===== config.mk =====
export PLATFORM = ihp-sg13g2
export DESIGN_NAME = sdram_init_rfsh_seq
export DESIGN_NICKNAME = d
export VERILOG_FILES = /design/src/rtl/sdram_init_rfsh_seq.sv
export SDC_FILE = /design/constraint.sdc
export NUM_CORES = 1
export LEC_CHECK = 0
export BUFFER_PORTS_ARGS = -buffer_cell sg13g2_buf_2
export CORE_ASPECT_RATIO = 2
export CORE_MARGIN = 24
export CORE_UTILIZATION = 53
export DETAILED_ROUTE_END_ITERATION = 10
export MAX_ROUTING_LAYER = Metal4
export PLACE_DENSITY_LB_ADDON = 0.2
export SETUP_SLACK_MARGIN = 0.1
export SLEW_MARGIN = 20
export SYNTH_ARGS = -nofsm -noshare
export SYNTH_HDL_FRONTEND = slang
export SYNTH_SLANG_ARGS = --single-unit

===== constraint.sdc =====
create_clock -name sdram_clk -period 1.8 [get_ports sdram_clk]
set_clock_uncertainty 0.15 [all_clocks]
set_input_delay 0.27 -clock sdram_clk [delete_from_list [all_inputs] [get_ports sdram_clk]]
set_output_delay 0.27 -clock sdram_clk [all_outputs]
set_load 0.02 [all_outputs]

===== src/rtl/sdram_init_rfsh_seq.sv =====
// SDRAM power-up initialisation and periodic auto-refresh sequencer.
// It owns the command bus until init completes and then hands the bus to the datapath between refreshes.
module sdram_init_rfsh_seq #(
  parameter int INIT_WAIT = 10000,
  parameter int INIT_REF  = 2,
  parameter int T_RP      = 2,
  parameter int T_RFC     = 7,
  parameter int T_MRD     = 2,
  parameter int ADDR_W    = 13
) (
  input  logic              sdram_clk,
  input  logic              sdram_resetn,
  input  logic [ADDR_W-1:0] cfg_mode_reg,
  input  logic [15:0]       cfg_rfsh_period,
  input  logic              xfr_req,
  input  logic              xfr_done,
  output logic              xfr_gnt,
  output logic              init_done,
  output logic              cmd_cs_n,
  output logic              cmd_ras_n,
  output logic              cmd_cas_n,
  output logic              cmd_we_n,
  output logic [ADDR_W-1:0] cmd_addr,
  output logic              cfg_err,
  output logic              rfsh_miss
);

  typedef enum logic [3:0] {
    WAIT, I_PRE, I_TRP, I_REF, I_TRFC, I_LMR, I_TMRD,
    IDLE, XFER, R_PRE, R_TRP, R_REF, R_TRFC
  } state_e;

  // {cs_n, ras_n, cas_n, we_n}
  typedef enum logic [3:0] {
    CMD_LMR   = 4'b0000,
    CMD_REF   = 4'b0001,
    CMD_PRE   = 4'b0010,
    CMD_NOP   = 4'b0111,
    CMD_DESEL = 4'b1111
  } cmd_e;

  localparam int MAX_D = (INIT_WAIT > T_RFC) ? INIT_WAIT : (T_RFC > T_RP ? (T_RFC > T_MRD ? T_RFC : T_MRD)
                                                                        : (T_RP > T_MRD ? T_RP : T_MRD));
  localparam int CNT_W = $clog2(MAX_D + 1);
  localparam int REF_W = $clog2(INIT_REF + 1);

  // Each wait state lasts T_x-1 cycles, so it leaves when the counter reaches T_x-2.
  localparam logic [CNT_W-1:0] WAIT_LAST = CNT_W'(INIT_WAIT);
  localparam logic [CNT_W-1:0] TRP_LAST  = CNT_W'((T_RP  > 1) ? T_RP  - 2 : 0);
  localparam logic [CNT_W-1:0] TRFC_LAST = CNT_W'((T_RFC > 1) ? T_RFC - 2 : 0);
  localparam logic [CNT_W-1:0] TMRD_LAST = CNT_W'((T_MRD > 1) ? T_MRD - 2 : 0);
  localparam logic [REF_W-1:0] REF_LAST  = REF_W'(INIT_REF);
  localparam logic [ADDR_W-1:0] PRE_ADDR = ADDR_W'(1) << 10;

  state_e            state, state_nxt;
  cmd_e              cmd_q, cmd_nxt;
  logic [ADDR_W-1:0] addr_nxt;
  logic [CNT_W-1:0]  dly_cnt, dly_nxt;
  logic [REF_W-1:0]  ref_cnt, ref_nxt;
  logic [15:0]       rfsh_tmr;
  logic              rfsh_pend;
  logic              rfsh_run;
  logic              rfsh_expire;
  logic              ref_issue;
  logic [ADDR_W-1:0] mode_fix;
  logic              mode_bad;

  assign {cmd_cs_n, cmd_ras_n, cmd_cas_n, cmd_we_n} = cmd_q;

  assign rfsh_run    = init_done && (cfg_rfsh_period != 16'd0);
  assign rfsh_expire = rfsh_run && (rfsh_tmr >= cfg_rfsh_period - 16'd1);
  assign ref_issue   = (state == R_REF);

  // Full-page burst cannot be interleaved, and only CL2/CL3 are supported.
  always_comb begin
    // NOTE: every variable gets a default before any branch so no latch is inferred.
    mode_fix = cfg_mode_reg;
    mode_bad = 1'b0;
    if (cfg_mode_reg[2:0] == 3'b111 && cfg_mode_reg[3]) begin
      mode_fix[3] = 1'b0;
      mode_bad    = 1'b1;
    end
    if (cfg_mode_reg[6:4] != 3'b010 && cfg_mode_reg[6:4] != 3'b011) begin
      mode_fix[6:4] = 3'b011;
      mode_bad      = 1'b1;
    end
  end

  always_comb begin
    state_nxt = state;
    dly_nxt   = '0;
    ref_nxt   = ref_cnt;
    case (state)
      WAIT:
        if (dly_cnt == WAIT_LAST) state_nxt = I_PRE;
        else                      dly_nxt   = dly_cnt + CNT_W'(1);
      I_PRE:
        state_nxt = (T_RP > 1) ? I_TRP : I_REF;
      I_TRP:
        if (dly_cnt == TRP_LAST) state_nxt = I_REF;
        else                     dly_nxt   = dly_cnt + CNT_W'(1);
      I_REF: begin
        ref_nxt = ref_cnt + REF_W'(1);
        if (T_RFC > 1)                  state_nxt = I_TRFC;
        else if (ref_nxt == REF_LAST)   state_nxt = I_LMR;
        else                            state_nxt = I_REF;
      end
      I_TRFC:
        if (dly_cnt == TRFC_LAST) state_nxt = (ref_cnt == REF_LAST) ? I_LMR : I_REF;
        else                      dly_nxt   = dly_cnt + CNT_W'(1);
      I_LMR:
        state_nxt = (T_MRD > 1) ? I_TMRD : IDLE;
      I_TMRD:
        if (dly_cnt == TMRD_LAST) state_nxt = IDLE;
        else                      dly_nxt   = dly_cnt + CNT_W'(1);
      IDLE:
        if (rfsh_pend)    state_nxt = R_PRE;
        else if (xfr_req) state_nxt = XFER;
      XFER:
        if (xfr_done) state_nxt = IDLE;
      R_PRE:
        state_nxt = (T_RP > 1) ? R_TRP : R_REF;
      R_TRP:
        if (dly_cnt == TRP_LAST) state_nxt = R_REF;
        else                     dly_nxt   = dly_cnt + CNT_W'(1);
      R_REF:
        state_nxt = (T_RFC > 1) ? R_TRFC : IDLE;
      R_TRFC:
        if (dly_cnt == TRFC_LAST) state_nxt = IDLE;
        else                      dly_nxt   = dly_cnt + CNT_W'(1);
      default:
        state_nxt = WAIT;
    endcase
  end

  // Commands are registered together with the state, so the bus shows the command of the current state.
  always_comb begin
    cmd_nxt  = CMD_NOP;
    addr_nxt = '0;
    case (state_nxt)
      I_PRE, R_PRE: begin
        cmd_nxt  = CMD_PRE;
        addr_nxt = PRE_ADDR;
      end
      I_REF, R_REF: cmd_nxt = CMD_REF;
      I_LMR: begin
        cmd_nxt  = CMD_LMR;
        addr_nxt = mode_fix;
      end
      default: ;
    endcase
  end

  always_ff @(posedge sdram_clk or negedge sdram_resetn) begin
    if (!sdram_resetn) begin
      state     <= WAIT;
      dly_cnt   <= '0;
      ref_cnt   <= '0;
      cmd_q     <= CMD_DESEL;
      cmd_addr  <= '0;
      xfr_gnt   <= 1'b0;
      init_done <= 1'b0;
      cfg_err   <= 1'b0;
    end else begin
      // NOTE: sequential state uses non-blocking assignments so every flop samples pre-edge values.
      state     <= state_nxt;
      dly_cnt   <= dly_nxt;
      ref_cnt   <= ref_nxt;
      cmd_q     <= cmd_nxt;
      cmd_addr  <= addr_nxt;
      xfr_gnt   <= (state_nxt == XFER);
      init_done <= init_done | (state_nxt == IDLE);
      if (state_nxt == I_LMR && mode_bad) cfg_err <= 1'b1;
    end
  end

  // An expiry coinciding with REF issue re-arms the request instead of counting as a miss.
  always_ff @(posedge sdram_clk or negedge sdram_resetn) begin
    if (!sdram_resetn) begin
      rfsh_tmr  <= '0;
      rfsh_pend <= 1'b0;
      rfsh_miss <= 1'b0;
    end else begin
      if (rfsh_run) rfsh_tmr <= rfsh_expire ? 16'd0 : rfsh_tmr + 16'd1;
      if (rfsh_expire) begin
        rfsh_pend <= 1'b1;
        if (rfsh_pend && !ref_issue) rfsh_miss <= 1'b1;
      end else if (ref_issue) begin
        rfsh_pend <= 1'b0;
      end
    end
  end

endmodule


==> impl_metrics.tcl, run 1 <==
set metrics [dict create \
    cts_tree "built" \
    timing.fmax_mhz 581 \
    synth_area_leaders "dfrbpq_1, xnor2_1, o21ai_1" \
    end_kind "flip-flop" \
    drive_gt1_share_pct 22.6 \
    drv_fanout 1 \
    drcViolationCount 0 \
    reg2reg_from "dly_cnt[1]$_DFF_PN0_" \
    min_path_type "in -> reg" \
    grt_pass1_vias 3158 \
    rsz0062_at_grt "yes" \
    dp.cells 529 \
    gp_congestion 0.621 \
    min_period_ns 1.72 \
    grt_pass1_wl_mm 21.6 \
    syn_avg_cell_area_sq_um 15.2 \
    final_cells 580 \
    die_area_sq_um 25800 \
    synth_top_area_cell "dfrbpq_1" \
    synth_ff_type "dfrbpq_1" \
    synthMostInstantiatedCell "dfrbpq_1" \
    synthDistinctLibCells 36 \
    antenna_left 0 \
    wl_metal4_microns 838 \
    required_ns 1.82 \
    worstSkewPairLatency_ns 0.29 \
    row_count 40 \
    cp.arrival_ns 1.74 \
    fin_crit_sh_pct 95.6 \
    place_ws_ns -0.202 \
    crit_end "cmd_addr[0]$_DFF_PN0_" \
    r2r_end "cmd_addr[0]$_DFF_PN0_" \
    drt-total-wl_mm 14.1 \
    tns_ns 0 \
    fin_hold_ws_ns 0.0411 \
    slew_viol_final 0 \
    place_hpwl_mm 10.4 \
    antenna_found_initial 0 \
    crit_path_start "dly_cnt[1]$_DFF_PN0_" \
    hold_viol_final 0 \
    grt_max_degree 17 \
    drt-metal2-wl_mm 9.18 \
    clock_tree.root_cell "buf_8" \
    syn_area_sq_um 6500 \
    ios 54 \
    vdd_drop_max_mv 7.55 \
    synthTopCellsByCount "dfrbpq_1, nor2_1, nand2_1, o21ai_1, xnor2_1" \
    wl_metal3_mm 4.10 \
    nFillCells 566 \
    yosysWarnings 1 \
    die_w_microns 126 \
    pwr_density_cell_nw_per_um2 682 \
    die_h_microns 205 \
    taps 0 \
    postSynthCellCount 428 \
    violations "max-fanout violations" \
    rr_worst_depth 11 \
    tightestPinTransition_ns 0.246 \
    vias 3440 \
    start_util_pct 55.0 \
    fin_ws_ns 0.0794 \
    core_sq_um 11800 \
    overflow 0 \
    setup_viol 0 \
    h-tree-depth 4 \
    synth_seq_area_share_pct 43.0 \
    wire_per_inst_microns 24.3 \
    max_slew_margin_pct 90.2 \
    clk_pin_slew_worst_paths_ns 0.03 \
    area_growth_pct 31.1 \
    firstDrtPassIters 5 \
    drt_iter0_drc 256 \
    drv_cap 0 \
    layout.nets 608 \
    ys_ff_latch 57 \
    grt_use_total_pct 10.6 \
    ff2ff_setup_slack_ns 0.08 \
    clockBufferDepth 2 \
    status "finished, violations left" \
    clock_sinks 57 \
    start_kind "flip-flop" \
    finalPower_mw 5.81 \
    synth_top_area_share_pct 43.0 \
    critPathMaxFanout 7 \
    antenna_cells 0 \
    p_leak_nw 271 \
    drt-vias-per-instance 5.93 \
    cts_buffers 17 \
    numPortBuffers 52 \
    syn_nets 461 \
    critPathKind "reg -> reg" \
]
## worst max-delay path, cell delays in order, from the launching register on
cell and delay (ns):
dfrbpq_2 0.19, nor4_2 0.16, nand4_1 0.17, buf_2 0.13, nor2_2 0.09, o21ai_1 0.07
mux2_1 0.15, nand2b_1 0.11, nor3_2 0.12, buf_8 0.11, buf_8 0.07, and2_1 0.09
## cells by family (layout without fill, tap and decap cells)
kind of cell	count (synthesis)	count (layout)	synth area share, %
AOI/OAI and AO/OA	72	72	11.1
xor gates and xnor gates	36	36	8.04
buffers and inverters	59	211	8.15
DFF	57	57	43.0
muxes	3	3	0.837
other	2	2	0.223
and+or+nand+nor	199	199	28.7
## per-layer routing
layer	up-vias	track usage, %	part of all wire [%]
Metal5	-	-	0
Metal1	1783	-	-
Metal3	135	7.75	29
Metal2	1522	24.6	65
Metal4	0	0.107	5.9
## power breakdown
| group | switching [mW] | internal (mW) | total, mW |
|---|---|---|---|
| clock network | 0.482 | 1.34 | 1.82 |
| registers | 0.198 | 2.20 | 2.40 |
| logic | 0.869 | 0.726 | 1.60 |
## state kept, by name (all words and copies together) (netlist names)
register   cells
dly_cnt       14
cmd_addr      12
xfr_gnt        1
init_done      1
rfsh_pend      1
rfsh_tmr      16
rfsh_miss      1
state          4
cmd_q          4
cfg_err        1
ref_cnt        2
## through the flow
stage / utilization [%] / instance area, sq um
4_1_cts: 69.6 / 8240
5_1_grt: 72.0 / 8520
3_3_place_gp: 61.2 / 7240
6_report: 72.0 / 8520
3_5_place_dp: 61.2 / 7240
2_1_floorplan: - / 6530
## area by class of cell
class | instances | area [sq um] | share of cell area, %
clock buffer | 17 | 749 | 8.79
clock inverter | 7 | 38.1 | 0.447
inverter | 27 | 147 | 1.72
multi-input combinational | 310 | 3250 | 38.1
sequential | 57 | 2810 | 32.9
tie | 2 | 14.5 | 0.170
timing repair buffer | 160 | 1520 | 17.8
## cells in the final DEF, fill, tap and decap left out, drive strengths merged, types with 16 or more instances in the layout
master | netlist | layout
o21ai | 30 | 30
nor3 | 16 | 16
dfrbpq | 57 | 57
and2 | 28 | 28
nand3 | 18 | 18
a21oi | 23 | 23
nand2 | 30 | 30
buf | 32 | 167
inv | 27 | 34
nor2 | 42 | 42
xnor2 | 29 | 29
## worst min-delay path by stage
| stage | to | startpoint | cells past startpoint |
|---|---|---|---|
| after global routing | cmd_addr[4]$_DFF_PN0_ | cfg_mode_reg[6] | 3 |
| after CTS | cmd_addr[4]$_DFF_PN0_ | cfg_mode_reg[6] | 3 |
| final | cmd_addr[4]$_DFF_PN0_ | cfg_mode_reg[6] | 3 |
| after global placement | cfg_err$_DFFE_PN0P_ | cfg_err$_DFFE_PN0P_ | 1 |
| after floorplan | ref_cnt[1]$_DFFE_PN0P_ | ref_cnt[1]$_DFFE_PN0P_ | 1 |
| after detailed placement | ref_cnt[1]$_DFFE_PN0P_ | ref_cnt[1]$_DFFE_PN0P_ | 1 |
## timing repair
action | CTS | global route
gates resized for setup | 5 | 34
pin swaps | 4 | 36
setup endpoints to repair | 19 | 42
setup buffers | 3 | 14
gates cloned | 0 | 0
hold buffers | 10 | 0
endpoints found under the hold margin | 10 | 0
(Power assumes the default switching activity.)
==> run 2: changes to the inputs <==
--- a/config.mk
+++ b/config.mk
@@ -6,13 +6,14 @@
 export NUM_CORES = 1
 export LEC_CHECK = 0
 export BUFFER_PORTS_ARGS = -buffer_cell sg13g2_buf_2
+export CELL_PAD_IN_SITES_DETAIL_PLACEMENT = 0
+export CELL_PAD_IN_SITES_GLOBAL_PLACEMENT = 2
 export CORE_ASPECT_RATIO = 2
 export CORE_MARGIN = 24
-export CORE_UTILIZATION = 53
+export CORE_UTILIZATION = 34
 export DETAILED_ROUTE_END_ITERATION = 10
 export MAX_ROUTING_LAYER = Metal4
 export PLACE_DENSITY_LB_ADDON = 0.2
-export SETUP_SLACK_MARGIN = 0.1
 export SLEW_MARGIN = 20
 export SYNTH_ARGS = -nofsm -noshare
 export SYNTH_HDL_FRONTEND = slang
==> run 2 against run 1 <==
Effect of this change:
- the run still ends with max-fanout violations unresolved
- worst setup slack improved by 0.0082 ns
- sequential share of layout area up 0.055 points
- core utilization shrank 27 points
- maximum frequency grew 0.48%
==> impl_metrics.tcl, run 2 (same netlist as run 1, synthesis figures left out) <==
set metrics [dict create \
    vias 3255 \
    slew_viol_final 0 \
    status "finished, violations left" \
    critPathTopFamily "compound AO/OA/AOI/OAI gates" \
    grt_pass1_vias 3259 \
    antenna_cells 0 \
    min_period_ns 1.71 \
    row_count 51 \
    placed_cell_area_sq_um 7390 \
    vdd_drop_max_mv 5.86 \
    critPathBufInv 3 \
    drt-vias-per-instance 5.55 \
    drv_cap 0 \
    grt_use_total_pct 7.91 \
    fin_ws_ns 0.0876 \
    fin_area_sq_um 8490 \
    end_kind "flip-flop" \
    cp_cell_sequence "buf_2, or4_1, buf_2, o21ai_1, nand4_1, a221oi_1, o21ai_1, a221oi_1, a21o_2, buf_8, a21o_1" \
    cpPeakStageDelay_ns 0.28 \
    taps 0 \
    cp.arrival_ns 1.74 \
    mostFrequentLayoutCells "buf_1, buf_2, dfrbpq_1, inv_1" \
    clockBufferDepth 2 \
    layout.nets 614 \
    drt_iter0_drc 188 \
    violations "max-fanout violations" \
    antenna_left 0 \
    worstSkewPairLatency_ns 0.29 \
    clk_pin_slew_worst_paths_ns 0.03 \
    critPathMaxFanout 8 \
    drv_fanout 1 \
    die_w_microns 146 \
    tns_ns 0 \
    finalPower_mw 5.79 \
    overflow 0 \
    required_ns 1.82 \
    grt_max_degree 17 \
    regArea_sq_um 2800 \
    clock_sinks 57 \
    numPortBuffers 52 \
    pwr_density_cell_nw_per_um2 682 \
    reg_top3 "rfsh_tmr x16, dly_cnt x14, cmd_addr x12" \
    grt_pass1_wl_mm 22.1 \
    place_ws_ns -0.241 \
    drive_gt1_share_pct 21.5 \
    area_growth_pct 30.5 \
    cts_tree "built" \
    die_area_sq_um 35500 \
    rsz0062_at_grt "yes" \
    largest_register_ffs 16 \
    multi_input_area_sq_um 3240 \
    start_util_pct 34.6 \
    wire_per_inst_microns 24.4 \
    drt-total-wl_mm 14.3 \
    setup_viol 0 \
    min_path_type "in -> reg" \
    regMostFlops "rfsh_tmr" \
    cts_buffers 17 \
    die_h_microns 244 \
    critPathKind "in -> reg" \
    layout_commonest_cell "buf_1" \
    start_kind "input port" \
    p_leak_nw 688 \
    gp_congestion 0.621 \
    core_sq_um 18800 \
    hold_viol_final 0 \
    antenna_found_initial 0 \
    fin_crit_sh_pct 95.1 \
    max_slew_margin_pct 90.7 \
    nFillCells 1191 \
    clock_tree.root_cell "buf_8" \
    h-tree-depth 4 \
    drcViolationCount 0 \
    slowest_stage "or4_1" \
    ios 54 \
    tightestPinTransition_ns 0.232 \
    timing.fmax_mhz 584 \
    firstDrtPassIters 4 \
    place_hpwl_mm 11.7 \
]
run 2: cell types whose count changed in the layout (fill, tap and decap cells not counted), sizes merged:
cell	change
buf	+7
dlygate4sd3	-1
run 2: path summary, 6_finish.rpt:
path	start	end	slack [ns]	depth (start not counted)
max in group asynchronous	sdram_resetn	cmd_addr[5]$_DFF_PN0_	1.01	3
min in group asynchronous	sdram_resetn	dly_cnt[7]$_DFF_PN0_	0.04	1
worst min-delay path	cfg_mode_reg[4]	cmd_addr[4]$_DFF_PN0_	0.03	3
worst max-delay path	cfg_rfsh_period[1]	rfsh_miss$_DFFE_PN0P_	0.09	11
worst min register to register	ref_cnt[1]$_DFFE_PN0P_	ref_cnt[1]$_DFFE_PN0P_	0.13	1
worst max register to register	dly_cnt[9]$_DFF_PN0_	cmd_addr[11]$_DFF_PN0_	0.09	12
run 2: cell type report:
class / count / share of cell area [%]
Multi-Input combinational cell: 310 / 38.1
Inverter: 27 / 1.73
Clock inverter: 7 / 0.449
Sequential cell: 57 / 33.0
Tie cell: 2 / 0.171
Timing Repair Buffer: 166 / 17.7
Clock buffer: 17 / 8.83
run 2: worst reg2reg max path, stage by stage, from the launching register on:
cell,delay (ns)
dfrbpq_2,0.18
nor4_2,0.16
nand4_1,0.14
buf_2,0.12
nor2_2,0.04
buf_2,0.09
o21ai_1,0.07
mux2_1,0.14
nand2b_1,0.11
nor3_2,0.13
buf_8,0.12
buf_16,0.07
and2_1,0.08
run 2: metrics by stage:
step           std cells  hold WS, ns  util (%)
2_1_floorplan        428        0.111         -
3_3_place_gp         545        0.122      39.3
3_5_place_dp         545        0.123      39.3
4_1_cts              578       0.0155      44.4
5_1_grt              586       0.0177      45.2
6_report             586       0.0251      45.2
run 2: timing repair:
item                                    CTS  global route
resized for setup                         1            18
hold endpoints to repair                  9             0
setup buffers                             0             9
hold buffers                              9             0
cloned                                    0             0
endpoints found under the setup margin    8            37
pin swaps                                 0            23
run 2: metal layers:
metal	routed length [microns]	share of wire, %	track usage (%)	up-vias
Metal1	-	-	-	1793
Metal2	8970	63	17.4	1401
Metal3	4880	34	6.74	61
Metal4	430	3.0	0	0
Metal5	0	0	-	-
run 2: power breakdown:
group	switching [mW]	internal (mW)	total, mW
clock	0.484	1.34	1.82
sequential	0.169	2.19	2.36
combinational	0.881	0.728	1.61
